This run uses the ASAP7 PDK with modified .lib files. The gates' delay, capacitance and power values were changed, so the results differ from those of the original ASAP7. The other PDK files (.lef, .gds, wire RC) are unchanged.

$ cat src/rtl/ndn_pkg.sv
// Shared types and constants for the PIT front end: FSM states, packet
// kinds and the table_entry layout handed to the PIT.
package ndn_pkg;

   typedef enum logic [1:0] {
      IDLE   = 2'd0,
      HASH   = 2'd1,
      SEARCH = 2'd2,
      RESULT = 2'd3
   } state_e;

   localparam logic PKT_INTEREST = 1'b0;
   localparam logic PKT_DATA     = 1'b1;

   localparam int ADDR_W  = 10;
   localparam int HIT_BIT = 10;
   localparam int ENTRY_W = ADDR_W + 1;

   function automatic logic [ENTRY_W-1:0] make_entry(input logic hit,
                                                     input logic [ADDR_W-1:0] addr);
      return {hit, addr};
   endfunction

endpackage

$ cat src/rtl/pit_lookup_if.sv
// Packet ingress handshake plus the lookup results presented to the PIT.
interface pit_lookup_if;

   logic                        pkt_valid;
   logic [7:0]                  pkt_byte;
   logic                        pkt_last;
   logic                        pkt_type;
   logic                        pkt_ready;
   logic [ndn_pkg::ENTRY_W-1:0] table_entry;
   logic                        in_bit;
   logic                        out_bit;
   logic                        data_packet;
   logic                        table_full;
   logic                        busy;

   modport master (
      output pkt_valid, pkt_byte, pkt_last, pkt_type,
      input  pkt_ready, table_entry, in_bit, out_bit, data_packet, table_full, busy
   );

   modport slave (
      input  pkt_valid, pkt_byte, pkt_last, pkt_type,
      output pkt_ready, table_entry, in_bit, out_bit, data_packet, table_full, busy
   );

endinterface

$ cat src/rtl/pit_lookup_name_hash.sv
// Rotate-and-xor name hash accumulator; clear wins over a byte update.
module name_hash #(
   parameter int TAG_W = 16
) (
   input  logic             clk,
   input  logic             reset,
   input  logic             clear_i,
   input  logic             en_i,
   input  logic [7:0]       byte_i,
   output logic [TAG_W-1:0] hash_o
);

   logic [TAG_W-1:0] hash_q;
   logic [TAG_W-1:0] hash_d;

   always_comb begin
      hash_d = hash_q;
      if (clear_i) begin
         hash_d = '0;
      end else if (en_i) begin
         hash_d = {hash_q[TAG_W-2:0], hash_q[TAG_W-1]} ^ TAG_W'(byte_i);
      end
   end

   always_ff @(posedge clk or negedge reset) begin
      if (!reset) begin
         hash_q <= '0;
      end else begin
         hash_q <= hash_d;
      end
   end

   assign hash_o = hash_q;

endmodule

$ cat src/rtl/pit_lookup.sv
// Hashes an incoming name, scans the tag table one slot per cycle, and
// reports hit/allocation results to the PIT with in_bit/out_bit pulses.
module pit_lookup
   import ndn_pkg::*;
#(
   parameter int ENTRIES   = 8,
   parameter int SLOT_BITS = 3,
   parameter int TAG_W     = 16
) (
   input  logic        clk,
   input  logic        reset,
   pit_lookup_if.slave bus
);

   state_e                 state_q;
   logic [TAG_W-1:0]       tag_q [ENTRIES];
   logic [ENTRIES-1:0]     valid_q;
   logic [ENTRIES-1:0]     has_data_q;
   logic [SLOT_BITS-1:0]   idx_q;
   logic [SLOT_BITS-1:0]   free_idx_q;
   logic                   free_found_q;
   logic                   type_q;
   logic [ENTRY_W-1:0]     entry_q;
   logic                   in_bit_q;
   logic                   out_bit_q;
   logic                   data_packet_q;
   logic                   table_full_q;

   logic [TAG_W-1:0]       hash;
   logic                   accept;
   logic                   cur_hit;
   logic                   last_idx;
   logic                   free_any;
   logic [SLOT_BITS-1:0]   free_slot;

   assign accept    = bus.pkt_valid && (state_q == IDLE || state_q == HASH);
   assign cur_hit   = valid_q[idx_q] && (tag_q[idx_q] == hash);
   assign last_idx  = (idx_q == SLOT_BITS'(ENTRIES - 1));
   // The slot under inspection counts as free on the final cycle too.
   assign free_any  = free_found_q || !valid_q[idx_q];
   assign free_slot = free_found_q ? free_idx_q : idx_q;

   name_hash #(.TAG_W(TAG_W)) u_hash (
      .clk     (clk),
      .reset   (reset),
      .clear_i (state_q == RESULT),
      .en_i    (accept),
      .byte_i  (bus.pkt_byte),
      .hash_o  (hash)
   );

   always_ff @(posedge clk or negedge reset) begin
      if (!reset) begin
         state_q       <= IDLE;
         valid_q       <= '0;
         has_data_q    <= '0;
         idx_q         <= '0;
         free_idx_q    <= '0;
         free_found_q  <= 1'b0;
         type_q        <= PKT_INTEREST;
         entry_q       <= '0;
         in_bit_q      <= 1'b0;
         out_bit_q     <= 1'b0;
         data_packet_q <= 1'b0;
         table_full_q  <= 1'b0;
         for (int i = 0; i < ENTRIES; i++) begin
            tag_q[i] <= '0;
         end
      end else begin
         in_bit_q      <= 1'b0;
         out_bit_q     <= 1'b0;
         data_packet_q <= 1'b0;
         table_full_q  <= &valid_q;
         case (state_q)
            IDLE: begin
               if (accept) begin
                  type_q  <= bus.pkt_type;
                  state_q <= bus.pkt_last ? SEARCH : HASH;
               end
            end
            HASH: begin
               if (accept && bus.pkt_last) begin
                  state_q <= SEARCH;
               end
            end
            SEARCH: begin
               if (cur_hit || last_idx) begin
                  state_q <= RESULT;
                  if (cur_hit) begin
                     entry_q <= make_entry(1'b1, {idx_q, {(ADDR_W-SLOT_BITS){1'b0}}});
                     if (type_q == PKT_INTEREST) begin
                        in_bit_q      <= 1'b1;
                        data_packet_q <= has_data_q[idx_q];
                     end else begin
                        out_bit_q         <= 1'b1;
                        has_data_q[idx_q] <= 1'b1;
                     end
                  end else if (type_q == PKT_INTEREST && free_any) begin
                     tag_q[free_slot]      <= hash;
                     valid_q[free_slot]    <= 1'b1;
                     has_data_q[free_slot] <= 1'b0;
                     entry_q  <= make_entry(1'b1, {free_slot, {(ADDR_W-SLOT_BITS){1'b0}}});
                     in_bit_q <= 1'b1;
                  end else begin
                     entry_q   <= '0;
                     in_bit_q  <= (type_q == PKT_INTEREST);
                     out_bit_q <= (type_q == PKT_DATA);
                  end
               end else begin
                  idx_q <= idx_q + 1'b1;
                  if (!free_found_q && !valid_q[idx_q]) begin
                     free_found_q <= 1'b1;
                     free_idx_q   <= idx_q;
                  end
               end
            end
            RESULT: begin
               state_q      <= IDLE;
               idx_q        <= '0;
               free_found_q <= 1'b0;
            end
            default: state_q <= IDLE;
         endcase
      end
   end

   assign bus.pkt_ready   = (state_q == IDLE) || (state_q == HASH);
   assign bus.busy        = (state_q != IDLE);
   assign bus.table_entry = entry_q;
   assign bus.in_bit      = in_bit_q;
   assign bus.out_bit     = out_bit_q;
   assign bus.data_packet = data_packet_q;
   assign bus.table_full  = table_full_q;

endmodule

$ cat src/flat_wrapper.sv
// flat-port wrapper written by rule: the top's interface ports become plain ports
module pit_lookup_flat import ndn_pkg::*;
#(
   parameter int ENTRIES   = 8,
   parameter int SLOT_BITS = 3,
   parameter int TAG_W     = 16
)
  (clk, reset, bus_pkt_valid, bus_pkt_byte, bus_pkt_last, bus_pkt_type, bus_pkt_ready, bus_table_entry, bus_in_bit, bus_out_bit, bus_data_packet, bus_table_full, bus_busy);
  pit_lookup_if bus_i ();
  input  logic clk;
  input  logic reset;
  input wire logic [$bits(bus_i.pkt_valid)-1:0] bus_pkt_valid;
  input wire logic [$bits(bus_i.pkt_byte)-1:0] bus_pkt_byte;
  input wire logic [$bits(bus_i.pkt_last)-1:0] bus_pkt_last;
  input wire logic [$bits(bus_i.pkt_type)-1:0] bus_pkt_type;
  output wire logic [$bits(bus_i.pkt_ready)-1:0] bus_pkt_ready;
  output wire logic [$bits(bus_i.table_entry)-1:0] bus_table_entry;
  output wire logic [$bits(bus_i.in_bit)-1:0] bus_in_bit;
  output wire logic [$bits(bus_i.out_bit)-1:0] bus_out_bit;
  output wire logic [$bits(bus_i.data_packet)-1:0] bus_data_packet;
  output wire logic [$bits(bus_i.table_full)-1:0] bus_table_full;
  output wire logic [$bits(bus_i.busy)-1:0] bus_busy;
  assign bus_i.pkt_valid = bus_pkt_valid;
  assign bus_i.pkt_byte = bus_pkt_byte;
  assign bus_i.pkt_last = bus_pkt_last;
  assign bus_i.pkt_type = bus_pkt_type;
  assign bus_pkt_ready = bus_i.pkt_ready;
  assign bus_table_entry = bus_i.table_entry;
  assign bus_in_bit = bus_i.in_bit;
  assign bus_out_bit = bus_i.out_bit;
  assign bus_data_packet = bus_i.data_packet;
  assign bus_table_full = bus_i.table_full;
  assign bus_busy = bus_i.busy;
  pit_lookup #(.ENTRIES(ENTRIES), .SLOT_BITS(SLOT_BITS), .TAG_W(TAG_W)) u_core (.clk(clk), .reset(reset), .bus(bus_i));
endmodule
$ cat config.mk
export PLATFORM = asap7
export DESIGN_NAME = pit_lookup_flat
export DESIGN_NICKNAME = d
export VERILOG_FILES = /design/src/rtl/ndn_pkg.sv /design/src/rtl/pit_lookup_if.sv /design/src/rtl/pit_lookup_name_hash.sv /design/src/rtl/pit_lookup.sv /design/src/flat_wrapper.sv
export SDC_FILE = /design/constraint.sdc
export NUM_CORES = 1
export LEC_CHECK = 0
export BC_NLDM_LIB_FILES = /design/modified/asap7sc7p5t_AO_RVT_FF_nldm_211120.lib /design/modified/asap7sc7p5t_INVBUF_RVT_FF_nldm_220122.lib /design/modified/asap7sc7p5t_OA_RVT_FF_nldm_211120.lib /design/modified/asap7sc7p5t_SIMPLE_RVT_FF_nldm_211120.lib /design/modified/asap7sc7p5t_SEQ_RVT_FF_nldm_220123.lib
export BUFFER_PORTS_ARGS = -buffer_cell BUFx2_ASAP7_75t_R
export CAP_MARGIN = 20
export CORE_MARGIN = 1.2
export CORE_UTILIZATION = 35
export CORNER = BC
export DETAILED_ROUTE_END_ITERATION = 6
export PLACE_DENSITY = 0.6
export SLEW_MARGIN = 40
export SYNTH_ARGS = -nofsm -noshare
export SYNTH_HDL_FRONTEND = slang
export SYNTH_HIERARCHICAL = 1
export SYNTH_MINIMUM_KEEP_SIZE = 0
export SYNTH_SLANG_ARGS = --single-unit
export TNS_END_PERCENT = 5
$ cat constraint.sdc
# times in ps, capacitances in fF
create_clock -name clk -period 895 [get_ports clk]
set_input_delay 89.5 -clock clk [delete_from_list [all_inputs] [get_ports clk]]
set_output_delay 89.5 -clock clk [all_outputs]
set_load 2 [all_outputs]
$ cat asap7_excerpts/config.mk
# Some lines of asap7/config.mk
# A value set with ?= is a default, which the design's own settings replace.
export DONT_USE_CELLS          = *x1p*_ASAP7* *xp*_ASAP7*
export DONT_USE_CELLS          += SDF* ICG*
export IO_PLACER_H             ?= M4
export IO_PLACER_V             ?= M5
export MIN_ROUTING_LAYER       ?= M2
export MIN_CLK_ROUTING_LAYER   ?= M4
export MAX_ROUTING_LAYER       ?= M7
$ cat asap7_excerpts/tech.lef
# Some lines of asap7/lef/asap7_tech_1x_201209.lef
LAYER M1
  TYPE ROUTING ;
  DIRECTION VERTICAL ;
  PITCH 0.036 ;
  WIDTH 0.018 ;
END M1
LAYER M2
  TYPE ROUTING ;
  DIRECTION HORIZONTAL ;
  WIDTH 0.018 ;
  PITCH 0.045 0.036 ;
END M2
LAYER M3
  TYPE ROUTING ;
  DIRECTION VERTICAL ;
  PITCH 0.036 ;
  WIDTH 0.018 ;
END M3
LAYER M4
  TYPE ROUTING ;
  DIRECTION HORIZONTAL ;
  PITCH 0.048 ;
  WIDTH 0.024 ;
END M4
LAYER M5
  TYPE ROUTING ;
  DIRECTION VERTICAL ;
  PITCH 0.048 ;
  WIDTH 0.024 ;
END M5
LAYER M6
  TYPE ROUTING ;
  DIRECTION HORIZONTAL ;
  PITCH 0.064 ;
  WIDTH 0.032 ;
END M6
LAYER M7
  TYPE ROUTING ;
  DIRECTION VERTICAL ;
  PITCH 0.064 ;
  WIDTH 0.032 ;
  TYPE ROUTING ;
  DIRECTION VERTICAL ;
END M7
# Some lines of asap7/lef/asap7sc7p5t_28_R_1x_220121a.lef
SITE asap7sc7p5t
  CLASS CORE ;
  SIZE 0.054 BY 0.270 ;
END asap7sc7p5t
$ cat asap7_excerpts/setRC.tcl
# Some lines of asap7/setRC.tcl
# kohm/um and fF/um, for estimates until the routed wires are extracted.
set_layer_rc -layer M2 -resistance 4.62311E-02 -capacitance 1.84542E-01
set_layer_rc -layer M3 -resistance 3.63251E-02 -capacitance 1.53955E-01
set_layer_rc -layer M4 -resistance 2.03083E-02 -capacitance 1.89434E-01
set_layer_rc -layer M5 -resistance 1.93005E-02 -capacitance 1.71593E-01
set_layer_rc -layer M6 -resistance 1.18619E-02 -capacitance 1.76146E-01
set_layer_rc -layer M7 -resistance 1.25311E-02 -capacitance 1.47030E-01
set_wire_rc -signal -resistance 3.23151E-02 -capacitance 1.73323E-01
set_wire_rc -clock -resistance 5.13971E-02 -capacitance 1.44549E-01
$ cat asap7_excerpts/modified/cells.lib
/* modified .lib (not the original values) */
/* An excerpt, not the whole library; the values are the modified ones that the flow read. Cells:
   for some kinds of gate, the type with the most total area after synthesis of the first run. Some
   cells of the worst setup path after synthesis of the first run are included. Delay tables are
   given for some arcs of that path, cut to the rows and columns near its slews and loads. Of an
   arc's conditions, only those that set its delay on the path are kept. The other tables are
   samples, cut to their first index points. All files have the units and conditions of the first.
   Other cells, attributes and tables are omitted. */
/* /design/modified/asap7sc7p5t_AO_RVT_FF_nldm_211120.lib (modified) */
library (asap7sc7p5t_AO_RVT_FF_nldm_211120) {
  delay_model : table_lookup;
  capacitive_load_unit (1,ff);
  leakage_power_unit : "1pW";
  time_unit : "1ps";
  voltage_unit : "1V";
  nom_voltage : 0.77;
  lu_table_template (delay_template_7x7_x1) {
    variable_1 : input_net_transition;
    variable_2 : total_output_net_capacitance;
  }
  cell (AO21x1_ASAP7_75t_R) {
    area : 0.08748;
    leakage_power () {
      value : 46.7486;
    }
    pin (Y) {
      direction : output;
      function : "(A1 * A2) + (B)";
    }
    pin (A1) {
      direction : input;
      capacitance : 0.533207;
    }
    pin (A2) {
      direction : input;
      capacitance : 0.545389;
    }
    pin (B) {
      direction : input;
      capacitance : 0.545638;
    }
  }
  cell (AOI211x1_ASAP7_75t_R) {
    area : 0.17496;
    pin (Y) {
      direction : output;
      function : "(!A1 * !B * !C) + (!A2 * !B * !C)";
      timing () {
        related_pin : "B";
        timing_sense : negative_unate;
        timing_type : combinational;
        when : "(!A1 * A2 * !C)";
        cell_rise (delay_template_7x7_x1) {
          index_1 ("5, 10");
          index_2 ("1.44, 2.88");
          values ( \
            "19.1804, 27.8718", \
            "21.0096, 29.7367" \
          );
        }
      }
    }
    pin (A1) {
      direction : input;
      capacitance : 0.787562;
    }
    pin (A2) {
      direction : input;
      capacitance : 0.85742;
    }
    pin (B) {
      direction : input;
      capacitance : 0.838563;
    }
    pin (C) {
      direction : input;
      capacitance : 0.911325;
    }
  }
}
/* /design/modified/asap7sc7p5t_INVBUF_RVT_FF_nldm_220122.lib (modified) */
library (asap7sc7p5t_INVBUF_RVT_FF_nldm_211120) {
  lu_table_template (delay_template_7x7_x1) {
    variable_1 : input_net_transition;
    variable_2 : total_output_net_capacitance;
  }
  cell (BUFx2_ASAP7_75t_R) {
    area : 0.0729;
    leakage_power () {
      value : 46.9684;
    }
    pin (Y) {
      direction : output;
      function : "A";
    }
    pin (A) {
      direction : input;
      capacitance : 0.432782;
    }
  }
  cell (BUFx3_ASAP7_75t_R) {
    area : 0.08748;
    pin (Y) {
      direction : output;
      function : "A";
      timing () {
        related_pin : "A";
        timing_sense : positive_unate;
        timing_type : combinational;
        cell_rise (delay_template_7x7_x1) {
          index_1 ("20, 40");
          index_2 ("5.76, 11.52, 23.04");
          values ( \
            "18.355, 23.0926, 32.3513", \
            "21.6545, 26.4752, 35.6928" \
          );
        }
      }
    }
    pin (A) {
      direction : input;
      capacitance : 0.520135;
    }
  }
  cell (INVx1_ASAP7_75t_R) {
    area : 0.04374;
    leakage_power () {
      value : 17.6127;
    }
    pin (Y) {
      direction : output;
      function : "!A";
      timing () {
        related_pin : "A";
        timing_sense : negative_unate;
        timing_type : combinational;
        cell_rise (delay_template_7x7_x1) {
          index_1 ("5, 10, 20");
          index_2 ("0.72, 1.44, 2.88");
          values ( \
            "4.94214, 6.82132, 10.5011", \
            "6.34855, 8.42151, 12.0847", \
            "8.33889, 11.0924, 15.4313" \
          );
        }
      }
    }
    pin (A) {
      direction : input;
      capacitance : 0.567484;
    }
  }
}
/* /design/modified/asap7sc7p5t_OA_RVT_FF_nldm_211120.lib (modified) */
library (asap7sc7p5t_OA_RVT_FF_nldm_211120) {
  lu_table_template (delay_template_7x7_x1) {
    variable_1 : input_net_transition;
    variable_2 : total_output_net_capacitance;
  }
  cell (OA211x2_ASAP7_75t_R) {
    area : 0.11664;
    leakage_power () {
      value : 48.3428;
    }
    pin (Y) {
      direction : output;
      function : "(A1 * B * C) + (A2 * B * C)";
    }
    pin (A1) {
      direction : input;
      capacitance : 0.589871;
    }
    pin (A2) {
      direction : input;
      capacitance : 0.621757;
    }
    pin (B) {
      direction : input;
      capacitance : 0.476349;
    }
    pin (C) {
      direction : input;
      capacitance : 0.487514;
    }
  }
  cell (OA21x2_ASAP7_75t_R) {
    area : 0.10206;
    pin (Y) {
      direction : output;
      function : "(A1 * B) + (A2 * B)";
      timing () {
        related_pin : "A2";
        timing_sense : positive_unate;
        timing_type : combinational;
        cell_rise (delay_template_7x7_x1) {
          index_1 ("5, 10, 20");
          index_2 ("1.44, 2.88, 5.76");
          values ( \
            "14.4536, 16.866, 21.0185", \
            "15.763, 18.175, 22.3228", \
            "18.3529, 20.7586, 24.9083" \
          );
        }
      }
    }
    pin (A1) {
      direction : input;
      capacitance : 0.674009;
    }
    pin (A2) {
      direction : input;
      capacitance : 0.706854;
    }
    pin (B) {
      direction : input;
      capacitance : 0.69359;
    }
  }
}
/* /design/modified/asap7sc7p5t_SIMPLE_RVT_FF_nldm_211120.lib (modified) */
library (asap7sc7p5t_SIMPLE_RVT_FF_nldm_250407) {
  lu_table_template (delay_template_7x7) {
    variable_1 : input_net_transition;
    variable_2 : total_output_net_capacitance;
  }
  power_lut_template (power_template_7x7) {
    variable_1 : input_transition_time;
    variable_2 : total_output_net_capacitance;
  }
  cell (AND3x1_ASAP7_75t_R) {
    area : 0.08748;
    cell_leakage_power : 32.886;
    leakage_power () {
      value : 32.886;
    }
    pin (Y) {
      direction : output;
      function : "(A * B * C)";
      internal_power () {
        related_pin : "C";
        rise_power (power_template_7x7) {
          index_1 ("5, 10, 20");
          index_2 ("0.72, 1.44");
          values ( \
            "0.296942, 0.305006", \
            "0.288187, 0.296164", \
            "0.280063, 0.285281" \
          );
        }
      }
    }
    pin (A) {
      direction : input;
      capacitance : 0.516124;
    }
    pin (B) {
      direction : input;
      capacitance : 0.483833;
    }
    pin (C) {
      direction : input;
      capacitance : 0.509879;
    }
  }
  cell (AND5x2_ASAP7_75t_R) {
    area : 0.2916;
    pin (Y) {
      direction : output;
      function : "(A * B * C * D * E)";
      timing () {
        related_pin : "C";
        timing_sense : positive_unate;
        timing_type : combinational;
        cell_rise (delay_template_7x7) {
          index_1 ("5, 10, 20, 40");
          index_2 ("5.76, 11.52");
          values ( \
            "28.9637, 36.6064", \
            "29.7929, 37.4102", \
            "31.2095, 38.8308", \
            "33.5865, 41.2863" \
          );
        }
      }
    }
    pin (A) {
      direction : input;
      capacitance : 0.858438;
    }
    pin (B) {
      direction : input;
      capacitance : 0.820494;
    }
    pin (C) {
      direction : input;
      capacitance : 0.845608;
    }
    pin (D) {
      direction : input;
      capacitance : 0.819301;
    }
    pin (E) {
      direction : input;
      capacitance : 0.810042;
    }
  }
  cell (NAND2x1_ASAP7_75t_R) {
    area : 0.08748;
    cell_leakage_power : 49.6555;
    leakage_power () {
      value : 49.6555;
    }
    pin (Y) {
      direction : output;
      function : "(!A) + (!B)";
      internal_power () {
        related_pin : "B";
        rise_power (power_template_7x7) {
          index_1 ("5, 10, 20");
          index_2 ("0.72, 1.44");
          values ( \
            "0.207194, 0.22653", \
            "0.188973, 0.205749", \
            "0.182531, 0.192567" \
          );
        }
      }
    }
    pin (A) {
      direction : input;
      capacitance : 0.787655;
    }
    pin (B) {
      direction : input;
      capacitance : 0.788801;
    }
  }
  cell (NAND2x2_ASAP7_75t_R) {
    area : 0.1458;
    pin (Y) {
      direction : output;
      function : "(!A) + (!B)";
      timing () {
        related_pin : "A";
        timing_sense : negative_unate;
        timing_type : combinational;
        cell_rise (delay_template_7x7) {
          index_1 ("5, 10, 20");
          index_2 ("5.76, 11.52");
          values ( \
            "19.4999, 30.5113", \
            "21.9075, 32.9526", \
            "26.8367, 37.9164" \
          );
        }
      }
    }
    pin (A) {
      direction : input;
      capacitance : 1.53234;
    }
    pin (B) {
      direction : input;
      capacitance : 1.62188;
    }
  }
  cell (NOR3x1_ASAP7_75t_R) {
    area : 0.16038;
    cell_leakage_power : 47.0321;
    leakage_power () {
      value : 47.0321;
    }
    pin (Y) {
      direction : output;
      function : "(!A * !B * !C)";
      timing () {
        related_pin : "A";
        timing_sense : negative_unate;
        timing_type : combinational;
        cell_rise (delay_template_7x7) {
          index_1 ("5, 10");
          index_2 ("0.72, 1.44, 2.88");
          values ( \
            "6.5491, 8.56408, 12.4378", \
            "7.87921, 9.92119, 13.8058" \
          );
        }
      }
    }
    pin (A) {
      direction : input;
      capacitance : 1.06207;
    }
    pin (B) {
      direction : input;
      capacitance : 1.0334;
    }
    pin (C) {
      direction : input;
      capacitance : 1.00433;
    }
  }
  cell (OR3x1_ASAP7_75t_R) {
    area : 0.08748;
    cell_leakage_power : 40.7718;
    leakage_power () {
      value : 40.7718;
    }
    pin (Y) {
      direction : output;
      function : "(A) + (B) + (C)";
      timing () {
        related_pin : "B";
        timing_sense : positive_unate;
        timing_type : combinational;
        cell_rise (delay_template_7x7) {
          index_1 ("40, 80");
          index_2 ("0.72, 1.44");
          values ( \
            "14.824, 16.6861", \
            "17.7581, 19.6838" \
          );
        }
      }
    }
    pin (A) {
      direction : input;
      capacitance : 0.522956;
    }
    pin (B) {
      direction : input;
      capacitance : 0.49055;
    }
    pin (C) {
      direction : input;
      capacitance : 0.517014;
    }
  }
  cell (TIEHIx1_ASAP7_75t_R) {
    area : 0.04374;
    cell_leakage_power : 0.441071;
    leakage_power () {
      value : 0.441071;
    }
    pin (H) {
      direction : output;
      function : "1";
    }
  }
  cell (XNOR2x2_ASAP7_75t_R) {
    area : 0.16038;
    cell_leakage_power : 71.0079;
    leakage_power () {
      value : 71.0079;
    }
    pin (Y) {
      direction : output;
      function : "(A * B) + (!A * !B)";
      timing () {
        related_pin : "A";
        timing_sense : non_unate;
        timing_type : combinational;
        cell_rise (delay_template_7x7) {
          index_1 ("5, 10");
          index_2 ("1.44, 2.88, 5.76");
          values ( \
            "20.9427, 23.2327, 27.3442", \
            "22.1096, 24.4051, 28.5125" \
          );
        }
      }
    }
    pin (A) {
      direction : input;
      capacitance : 0.790035;
    }
    pin (B) {
      direction : input;
      capacitance : 0.740468;
    }
  }
}
/* /design/modified/asap7sc7p5t_SEQ_RVT_FF_nldm_220123.lib (modified) */
library (asap7sc7p5t_SEQ_RVT_FF_nldm_220123) {
  lu_table_template (delay_template_7x7) {
    variable_1 : input_net_transition;
    variable_2 : total_output_net_capacitance;
  }
  power_lut_template (passive_power_template_7x1) {
    variable_1 : input_transition_time;
  }
  cell (DFFASRHQNx1_ASAP7_75t_R) {
    area : 0.37908;
    leakage_power () {
      value : 87.7087;
    }
    pin (QN) {
      direction : output;
      function : "IQN";
      timing () {
        related_pin : "CLK";
        timing_sense : non_unate;
        timing_type : rising_edge;
        cell_fall (delay_template_7x7) {
          index_1 ("5, 10, 20");
          index_2 ("0.72, 1.44, 2.88");
          values ( \
            "58.8011, 65.1095, 75.2781", \
            "61.2679, 67.5844, 77.7541", \
            "65.7794, 72.086, 82.2696" \
          );
        }
      }
    }
    pin (CLK) {
      direction : input;
      capacitance : 0.523278;
      internal_power () {
        when : "(!D * !RESETN * !SETN * !QN)";
        rise_power (passive_power_template_7x1) {
          index_1 ("5, 10");
          values ( \
            "0.35457, 0.34944" \
          );
        }
      }
    }
    pin (D) {
      direction : input;
      capacitance : 0.648366;
    }
    pin (RESETN) {
      direction : input;
      capacitance : 0.835025;
    }
    pin (SETN) {
      direction : input;
      capacitance : 1.21104;
    }
    ff (IQN,IQNN) {
      clear : "!SETN";
      clocked_on : "CLK";
      next_state : "!D";
      preset : "!RESETN";
    }
  }
}
(results with the modified .lib)
# == Use of the excerpt's cells after synthesis of the first run ==
# synth_cell_usage
cell,n,area_um2
DFFASRHQNx1,178,67.476
NAND2x1,127,11.110
AND3x1,106,9.273
AO21x1,98,8.573
OA211x2,67,7.815
BUFx2,82,5.978
INVx1,123,5.380
OA21x2,50,5.103
OR3x1,33,2.887
XNOR2x2,12,1.925
NOR3x1,8,1.283
BUFx3,12,1.050
AOI211x1,4,0.700
AND5x2,2,0.583
NAND2x2,4,0.583
TIEHIx1,2,0.087
other types (23),159,18.560
total,1067,148.366

# == Cell delays on the worst setup path before layout of the first run ==
# OpenSTA, ideal clock, no wires.
# synth_path_start
path_type,register to register
launch_clock_arrival_ps,0.0
# synth_path_arcs
cell,arc,edges,input_transition_ps,output_load_fF,cell_delay_ps,out_arrival_ps
DFFASRHQNx1,CLK->QN,rise->fall,0.0,1.52,63.2,63.2
BUFx3,A->Y,fall->fall,31.4,6.87,22.4,85.6
BUFx2,A->Y,fall->fall,13.7,5.66,19.9,105.4
OA211x2,B->Y,fall->fall,15.4,0.84,26.3,131.7
AOI211x1,B->Y,fall->rise,9.3,1.83,23.1,154.8
OR3x1,B->Y,rise->rise,42.9,0.89,15.5,170.3
AND5x1,D->Y,rise->rise,7.5,0.85,25.0,195.3
AND5x2,C->Y,rise->rise,11.0,3.05,26.3,221.6
NAND2x2,A->Y,rise->fall,14.2,5.91,17.2,238.8
BUFx3,A->Y,fall->fall,25.3,6.47,20.8,259.6
NAND2x2,A->Y,fall->rise,12.9,7.07,25.9,285.5
BUFx3,A->Y,rise->rise,38.5,8.07,23.3,308.8
OA21x2,A2->Y,rise->rise,17.8,0.65,16.5,325.3
# synth_path_end
arrival_time_ps,325.3
required_ps,871.4
path_slack_ps,546.1

(results with the modified .lib)
==> summary.txt, run 1 <==
Clock Sinks: 178
DRC: 0
# diodes: 0
Max Cap Viol: 0
Post-Layout Cell Count: 1362
router iterations before antenna repair: 4
Crit. End Element: flop
Clk Latency, worst-skew pair: 55 ps
mapped cell area: 148 um2
largest net degree at the start of global routing: 105
asr flop ratio synth: 1.00
ys flop type: DFFASRHQNx1
TritonCTS buffer count: 17
Final Skew: 6.50 ps
Initial Util: 0.357
Slew HR: 0.415
min Tclk post-route: 627 ps
die area: 528 um2
total number of vias: 10300
required time of the critical path: 922 ps
RSZ-0062 raised after global routing: no
M2 wire length: 1370 um
final period utilization: 0.701
antenna-violating nets left: 0
Avg Inst Size Synth: 0.139 um2
Max VDD drop: 2.32 mV
Placer Congestion: 0.556
Gate power share: 0.463
Min-Delay Path Class: in -> async
core area: 416 um2
Fmax achieved: 1590 MHz
cts hold-fix bufs: 0
number of instances in the synthesized netlist: 1067
Cell Pwr Density: 7360 mW/mm2
vias per inst: 7.57
first-pass GRT wire length: 5070 um
htree depth: 4
row cnt: 75
Sequential Power Share: 0.323
Die X-Extent: 23.0 um
LEAKAGE: 42.1 nW
WL M4: 252 um
Inst Count DP: 1330
register bit total from synthesis: 178
number of distinct library cells after synthesis: 39
P_int: 682 uW
total power: 1.19 mW
final hold slack: 15.3 ps
Clock power frac: 0.214
CTS tree: built
switching share of power: 0.426
CP startpoint kind: flop
Crit path arrival time: 655 ps
Hold Fails Final Rpt: 0
routed wl M3: 1660 um
Seq/Total Area, Yosys: 0.455
postcts setup bufs: 0
Setup Viol. Count Final: 0
Slew Viols, Final: 0
kind of critical path: reg -> reg
NumNets Final: 1213
vias in the first global route: 8726
Fillers: 2034
worst slew pin tran: 187 ps
Yosys warnings: 34
final setup TNS: 0 ps
root buffer cell: BUFx4
DP Wirelength: 2150 um
share of cells above drive strength 1: 0.197
Post-Route Utilization: 0.388
switching pwr: 505 uW
IO Port Bufs: 22
Avg WL per Cell: 2.45 um
initial DRC count: 274
WL final: 3330 um
top sig layer: M5
worst-path maximum fanout: 97
deepest clock path buffer count: 2
CTS clock-pin slew for the worst setup and hold paths: 13 ps
post-cts resize count: 0
status: finished clean
die height: 23.0 um
area grow syn2layout: 8.75%
Top Ports: 30
GRT Util Overall: 0.0759
Overflow after GRT: 0
-- routing by layer --
metal | vias up | global-route usage
M1 | 3677 | -
M2 | 6039 | 0.188
M3 | 552 | 0.152
M4 | 47 | 0.0146
M5 | 0 | 0.0152
M6 | 0 | 0
M7 | - | 0
-- path summary, 6_finish.rpt --
kind | cells past startpoint | start | slack [ps] | end
max | 11 | u_core/idx_q[0] | 268 | u_core/tag_q[5]
min | 1 | reset | 15 | u_core/tag_q[127]
max reg2reg | 11 | u_core/idx_q[0] | 268 | u_core/tag_q[5]
min reg2reg | 1 | u_core/valid_q[4] | 62 | u_core/valid_q[4]
max in group asynchronous | 3 | reset | 788 | u_core/tag_q[124]
min in group clk | 2 | bus_pkt_type | 48 | u_core/type_q
-- flip-flops by register name (all words and copies together), names as in the netlist, 2 cells and up --
name,cells
u_core/bus.table_entry,4
u_core/state_q,2
u_core/idx_q,3
u_core/u_hash/hash_o,16
u_core/tag_q,128
u_core/valid_q,8
u_core/has_data_q,8
u_core/free_idx_q,3
-- metrics by stage --
stage / instance area [um2] / setup WS [ps]
after floorplan: 156 / 546
after global placement: 155 / 349
after detailed placement: 156 / 356
after CTS: 161 / 345
after global routing: 161 / 283
final: 161 / 268
-- worst max-delay path, cell delays in order, from the launching register on --
cell,delay [ps]
DFFASRHQNx1,70
BUFx6f,32
INVx2,40
OA211x2,41
AO21x1,26
OA21x2,18
XNOR2x2,23
AND5x2,28
NAND2x2,38
BUFx6f,30
NAND2x1,126
AO21x1,43
-- area by class of cell --
cell class                 instances  area (um2)  share of cell area
clock inverter                    12        1.57             0.00976
inverter                         125        5.53              0.0342
timing repair buffer              33        3.46              0.0214
tap                              150        4.37              0.0271
sequential                       178        67.5               0.418
clock buffer                      19        3.83              0.0238
multi-input combinational        660        67.0               0.415
tie                              185        8.09              0.0502
-- cell usage after synthesis, drive strengths merged, types with 3 or more instances --
cell / count / share of area
DFFASRHQN: 178 / 0.45
NAND2: 131 / 0.079
INV: 125 / 0.037
AND3: 106 / 0.063
BUF: 101 / 0.055
AO21: 99 / 0.058
OA211: 67 / 0.053
OA21: 50 / 0.034
AOI21: 46 / 0.036
OR3: 33 / 0.019
AND2: 23 / 0.014
AND4: 15 / 0.010
NOR2: 12 / 0.0071
OAI21: 12 / 0.0094
XNOR2: 12 / 0.013
OR5: 10 / 0.0079
AO31: 8 / 0.013
NOR3: 8 / 0.0086
OR2: 5 / 0.0029
AOI211: 4 / 0.0047
NAND3: 4 / 0.0043
OR4: 4 / 0.0028
AND5: 3 / 0.0047
AO32: 3 / 0.0024
-- cells in the final DEF (no fill, tap or decap), types with 6 or more instances in the layout --
| cell type | n |
|---|---|
| AND4x1 | 15 |
| INVx1 | 123 |
| OAI21x1 | 12 |
| BUFx10 | 16 |
| TIELOx1 | 7 |
| AND2x2 | 23 |
| NOR3x1 | 8 |
| BUFx3 | 6 |
| AO21x1 | 98 |
| DFFASRHQNx1 | 178 |
| OA211x2 | 67 |
| AOI21x1 | 46 |
| XNOR2x2 | 12 |
| BUFx2 | 21 |
| NOR2x1 | 12 |
| NAND2x1 | 127 |
| TIEHIx1 | 178 |
| OA21x2 | 50 |
| OR5x1 | 10 |
| AO31x2 | 8 |
| AND3x1 | 106 |
| OR3x1 | 33 |
-- logic make-up after synthesis --
logic type	Yosys count	synth area share
other	3	0.000884
buffers and inverters	226	0.0927
XOR/XNOR	12	0.0130
AO/OA/AOI/OAI	294	0.216
flip-flops	178	0.455
AND/OR/NAND/NOR	354	0.223
-- power groups by stage --
stage,Clock [mW],Combinational (mW),Sequential (mW)
finish,0.254,0.549,0.384
global route,0.265,0.576,0.389
CTS,0.256,0.544,0.385
detailed placement,0,0.543,0.389
global placement,0,0.541,0.389
floorplan,0,0.500,0.376
(Power assumes the default switching activity.)
==> run 2, diff against run 1 <==
- clock period: 895 -> 629 ps (I/O delays scaled with it)
(results with the modified .lib)
==> summary.txt, run 2 (synthesized netlist as in run 1, its figures left out) <==
Max VDD drop: 3.50 mV (+51%)
largest register by flop count: u_core/tag_q
CP startpoint kind: flop
required time of the critical path: 658 ps (-264 ps)
Crit. End Element: flop
reg2reg path depth: 11 (unchanged)
pre-CTS WS: 164 ps (-191 ps)
Clock Sinks: 178 (unchanged)
placed cell areas: 156 um2 (+0.36%)
Cell Pwr Density: 10700 mW/mm2 (+45%)
vias in the first global route: 8878 (+1.7%)
Fmax achieved: 2040 MHz (+28%)
IO Port Bufs: 22 (unchanged)
max reg flops: 128 (unchanged)
core area: 416 um2 (unchanged)
Critical Path Max Stage Delay: 78 ps (-48 ps)
Post-Route Utilization: 0.389 (+0.00109)
total power: 1.73 mW (+46%)
WL M4: 301 um (+19%)
share of cells above drive strength 1: 0.202 (+0.00461)
DP Wirelength: 2110 um (-1.6%)
kind of critical path: reg -> reg
Min-Delay Path Class: in -> async
WL final: 3340 um (+0.12%)
area occupied by multi-input gates: 67.0 um2 (unchanged)
Final WS setup: 138 ps (-130 ps)
Initial Util: 0.357 (unchanged)
antenna-violating nets left: 0 (unchanged)
CTS tree: built
GRT Util Overall: 0.0760 (about the same)
final setup TNS: 0 ps (unchanged)
deepest clock path buffer count: 2 (unchanged)
status: finished clean
routed wl M3: 1630 um (-1.8%)
Max Cap Viol: 0 (unchanged)
Avg WL per Cell: 2.44 um (-0.39%)
commonest non-fill, non-tap cells in the layout: DFFASRHQNx1 (178), TIEHIx1 (178), NAND2x1 (127)
root buffer cell: BUFx4
Placer Congestion: 0.550 (-1.0%)
initial DRC count: 222 (-19%)
post-cts resize count: 0 (unchanged)
htree depth: 4 (unchanged)
Crit path arrival time: 521 ps (-134 ps)
largest net degree at the start of global routing: 117 (+11%)
Clk Latency, worst-skew pair: 53 ps (about the same)
worst-path maximum fanout: 116 (+20%)
# diodes: 0 (unchanged)
M2 wire length: 1350 um (-1.1%)
die height: 23.0 um (unchanged)
Worst path most repeated cell: NAND2x2
Slew Viols, Final: 0 (unchanged)
first-pass GRT wire length: 5090 um (+0.28%)
LEAKAGE: 42.8 nW (+1.6%)
row cnt: 75 (unchanged)
Fillers: 2020 (-0.69%)
Overflow after GRT: 0 (unchanged)
DRC: 0 (unchanged)
die area: 528 um2 (unchanged)
Setup Viol. Count Final: 0 (unchanged)
Top Ports: 30 (unchanged)
router iterations before antenna repair: 4 (unchanged)
crit path cell chain: BUFx6f, NAND2x1, OA211x2, OR3x1, AO21x1, AND4x1, AND5x2, NAND2x2, BUFx3, NAND2x2, OA21x2
TritonCTS buffer count: 17 (unchanged)
CTS clock-pin slew for the worst setup and hold paths: 12 ps (about the same)
Slew HR: 0.504 (+0.0900)
final period utilization: 0.781 (+0.0799)
Final Skew: 4.91 ps (-1.59 ps)
total number of vias: 10300 (-0.12%)
worst slew pin tran: 159 ps (-28.8 ps)
RSZ-0062 raised after global routing: no
area grow syn2layout: 9.05%
NumNets Final: 1220 (+0.58%)
CP max stage cell: NAND2x2
vias per inst: 7.53 (-0.63%)
sequential cell area: 67.5 um2 (unchanged)
min Tclk post-route: 491 ps (-136 ps)
final non-filler cell area: 162 um2 (+0.28%)
Hold Fails Final Rpt: 0 (unchanged)
Die X-Extent: 23.0 um (unchanged)
## run 2: power by group
| group | internal [mW] | total (mW) | switching, mW |
|---|---|---|---|
| clock network | 0.247 | 0.402 | 0.155 |
| registers | 0.473 | 0.547 | 0.0742 |
| logic | 0.308 | 0.778 | 0.470 |
| total | 1.03 | 1.73 | 0.699 |
## run 2: per-layer routing
metal	track usage	part of all wire	vias up
M1	-	-	3691
M4	0.0145	0.090	45
M3	0.152	0.49	599
M2	0.189	0.40	5968
M7	0	0	-
M5	0.0152	0.015	0
M6	0	0	0
## run 2: critical path, delay by kind of cell (launching register included)
kind / cells / cell delay [ps]
flops: 1 / 77
simple gates: 6 / 193
compound gates: 3 / 76
buf+inv: 2 / 70
## run 2: per-stage QoR
stage,hold WS (ps),std cells
2_1_floorplan,35.7,1249
3_3_place_gp,62.1,1335
3_5_place_dp,55.3,1337
4_1_cts,6.72,1369
5_1_grt,4.39,1369
6_report,7.70,1369
## run 2: worst paths after layout
kind | startpoint | endpoint | slack [ps]
worst max-delay path | u_core/idx_q[0] | u_core/tag_q[30] | 138
worst min-delay path | reset | u_core/tag_q[81] | 8
worst max register to register | u_core/idx_q[0] | u_core/tag_q[30] | 138
worst min register to register | u_core/valid_q[2] | u_core/valid_q[2] | 62
max in group asynchronous | reset | u_core/tag_q[38] | 521
min in group clk | bus_pkt_type | u_core/type_q | 21
## run 2: what timing repair did
action                    4_1_cts  5_1_grt
hold endpoints to repair       10        0
setup buffers                   0        0
hold buffers                    1        0
## run 2: layout make-up
cell class              instances  area share
well taps                     150      0.0270
flip-flops and latches        178       0.417
inverters                     125      0.0342
repair buffers                 40      0.0232
clock buffers                  27      0.0324
clock inverters                 4     0.00198
tie cells                     185      0.0500
multi-input cells             660       0.414
==> run 3, diff against run 2 <==
- clock period: 629 -> 504 ps (I/O delays scaled with it)
(results with the modified .lib)
==> summary.txt, run 3 (synthesized netlist as in run 1, its figures left out) <==
Initial Util: 0.357 (unchanged)
deepest clock path buffer count: 2 (unchanged)
Overflow after GRT: 0 (unchanged)
kind of critical path: reg -> reg
Slew Viols, Final: 0 (unchanged)
Die X-Extent: 23.0 um (unchanged)
commonest non-fill, non-tap cells in the layout: DFFASRHQNx1 (178), TIEHIx1 (178), NAND2x1 (127)
die height: 23.0 um (unchanged)
min Tclk post-route: 446 ps (-45.5 ps)
htree depth: 4 (unchanged)
Max Cap Viol: 0 (unchanged)
RSZ-0062 raised after global routing: no
share of cells above drive strength 1: 0.208 (+0.00649)
crit path cell chain: BUFx6f, NAND2x1, OA211x2, OR3x1, AO21x1, AND4x1, AND5x2, NAND2x2, NAND2x1, AO21x1
NumNets Final: 1229 (+0.74%)
r2r setup slk: 58 ps (-80 ps)
Top Ports: 30 (unchanged)
IO Port Bufs: 22 (unchanged)
Clock Sinks: 178 (unchanged)
reg2reg end: u_core/tag_q[0]
max reg flops: 128 (unchanged)
largest net degree at the start of global routing: 72 (-38%)
postcts setup bufs: 0 (unchanged)
router iterations before antenna repair: 4 (unchanged)
root buffer cell: BUFx4
CTS tree: built
worst-path maximum fanout: 51 (-56%)
Fillers: 1994 (-1.3%)
DRC: 0 (unchanged)
GRT Util Overall: 0.0789 (+0.00298)
vias in the first global route: 8993 (+1.3%)
largest register by flop count: u_core/tag_q
# diodes: 0 (unchanged)
Crit. End Element: flop
required time of the critical path: 532 ps (-127 ps)
final period utilization: 0.884 (+0.103)
Final Skew: 5.15 ps (+0.240 ps)
row cnt: 75 (unchanged)
Avg WL per Cell: 2.53 um (+3.9%)
pre-CTS WS: 73.7 ps (-90.6 ps)
CP max stage cell: NAND2x1
Setup Viol. Count Final: 0 (unchanged)
FF-to-FF Start: u_core/idx_q[0]
WL final: 3490 um (+4.7%)
LEAKAGE: 42.8 nW (about the same)
Clk Latency, worst-skew pair: 54 ps (about the same)
DP Wirelength: 2280 um (+7.9%)
Min-Delay Path Class: in -> async
Fmax achieved: 2240 MHz (+10%)
Final WS setup: 58.3 ps (-79.5 ps)
worst slew pin tran: 192 ps (+33.7 ps)
status: finished clean
total number of vias: 10600 (+2.9%)
Inst Count DP: 1344 (+0.52%)
Placer Congestion: 0.564 (+2.5%)
Max VDD drop: 4.08 mV (+17%)
reg2reg path depth: 10 (-1)
Hold Fails Final Rpt: 0 (unchanged)
Crit path arrival time: 474 ps (-47 ps)
final setup TNS: 0 ps (unchanged)
die area: 528 um2 (unchanged)
vias per inst: 7.69 (+2.1%)
Cell Pwr Density: 13100 mW/mm2 (+23%)
area grow syn2layout: 9.87%
core area: 416 um2 (unchanged)
initial DRC count: 264 (+19%)
final non-filler cell area: 163 um2 (+0.75%)
Post-Layout Cell Count: 1379 (+0.73%)
CP startpoint kind: flop
antenna-violating nets left: 0 (unchanged)
first-pass GRT wire length: 5280 um (+3.8%)
CTS clock-pin slew for the worst setup and hold paths: 13 ps (about the same)
Critical Path Max Stage Delay: 81 ps (+3 ps)
Slew HR: 0.399 (-0.105)
placed cell areas: 156 um2 (+0.17%)
TritonCTS buffer count: 17 (unchanged)
==> run 3: stage by stage <==
step           total power, mW  hold slack, ps   util
2_1_floorplan             1.56            23.2      -
3_3_place_gp              1.67            47.5  0.376
3_5_place_dp              1.67            46.1  0.376
4_1_cts                   2.13            6.26  0.392
5_1_grt                   2.21            1.64  0.392
6_report                  2.14            5.35  0.392
==> run 3: worst max-delay path by stage <==
stage	startpoint	end	slack [ps]
6_report	u_core/idx_q[0]	u_core/tag_q[0]	58
5_1_grt	u_core/idx_q[1]	u_core/tag_q[1]	47
4_1_cts	u_core/idx_q[0]	u_core/tag_q[0]	67
3_5_place_dp	u_core/idx_q[0]	u_core/tag_q[0]	74
3_3_place_gp	u_core/idx_q[1]	u_core/tag_q[1]	76
2_1_floorplan	u_core/idx_q[1]	u_core/tag_q[26]	155
==> run 3: routing by layer <==
| layer | up-vias | share of wire | routed length (um) | GRT usage |
|---|---|---|---|---|
| M7 | - | 0 | 0 | 0 |
| M6 | 0 | 0 | 0 | 0 |
| M5 | 2 | 0.011 | 39 | 0.0118 |
| M4 | 35 | 0.088 | 309 | 0.0132 |
| M3 | 641 | 0.50 | 1750 | 0.157 |
| M2 | 6210 | 0.40 | 1400 | 0.202 |
| M1 | 3710 | - | - | - |
==> run 3: cell type report <==
type | instances | area, um2 | area share
clock buffer | 19 | 3.60 | 0.0221
clock inverter | 13 | 2.76 | 0.0169
inverter | 125 | 5.53 | 0.0339
multi-input combinational | 660 | 67.0 | 0.411
sequential | 178 | 67.5 | 0.414
tap | 150 | 4.37 | 0.0268
tie | 185 | 8.09 | 0.0496
timing repair buffer | 49 | 4.17 | 0.0256
==> run 3: repair_timing <==
item,4_1_cts,5_1_grt
endpoints found under the setup margin,0,0
hold buffers,3,0
resized for setup,0,0
hold endpoints to repair,40,0
==> run 3: worst max-delay path, delay by kind of cell, from the launching register on <==
| family | cells | cell delay, ps |
|---|---|---|
| buf+inv | 1 | 24 |
| simple gates | 6 | 196 |
| compound gates | 3 | 91 |
| flops | 1 | 81 |
==> run 3: power breakdown <==
part | internal, mW | switching (mW) | total, mW
clock network | 0.230 | 0.233 | 0.463
registers | 0.590 | 0.0960 | 0.686
logic | 0.386 | 0.600 | 0.987
total | 1.21 | 0.929 | 2.14
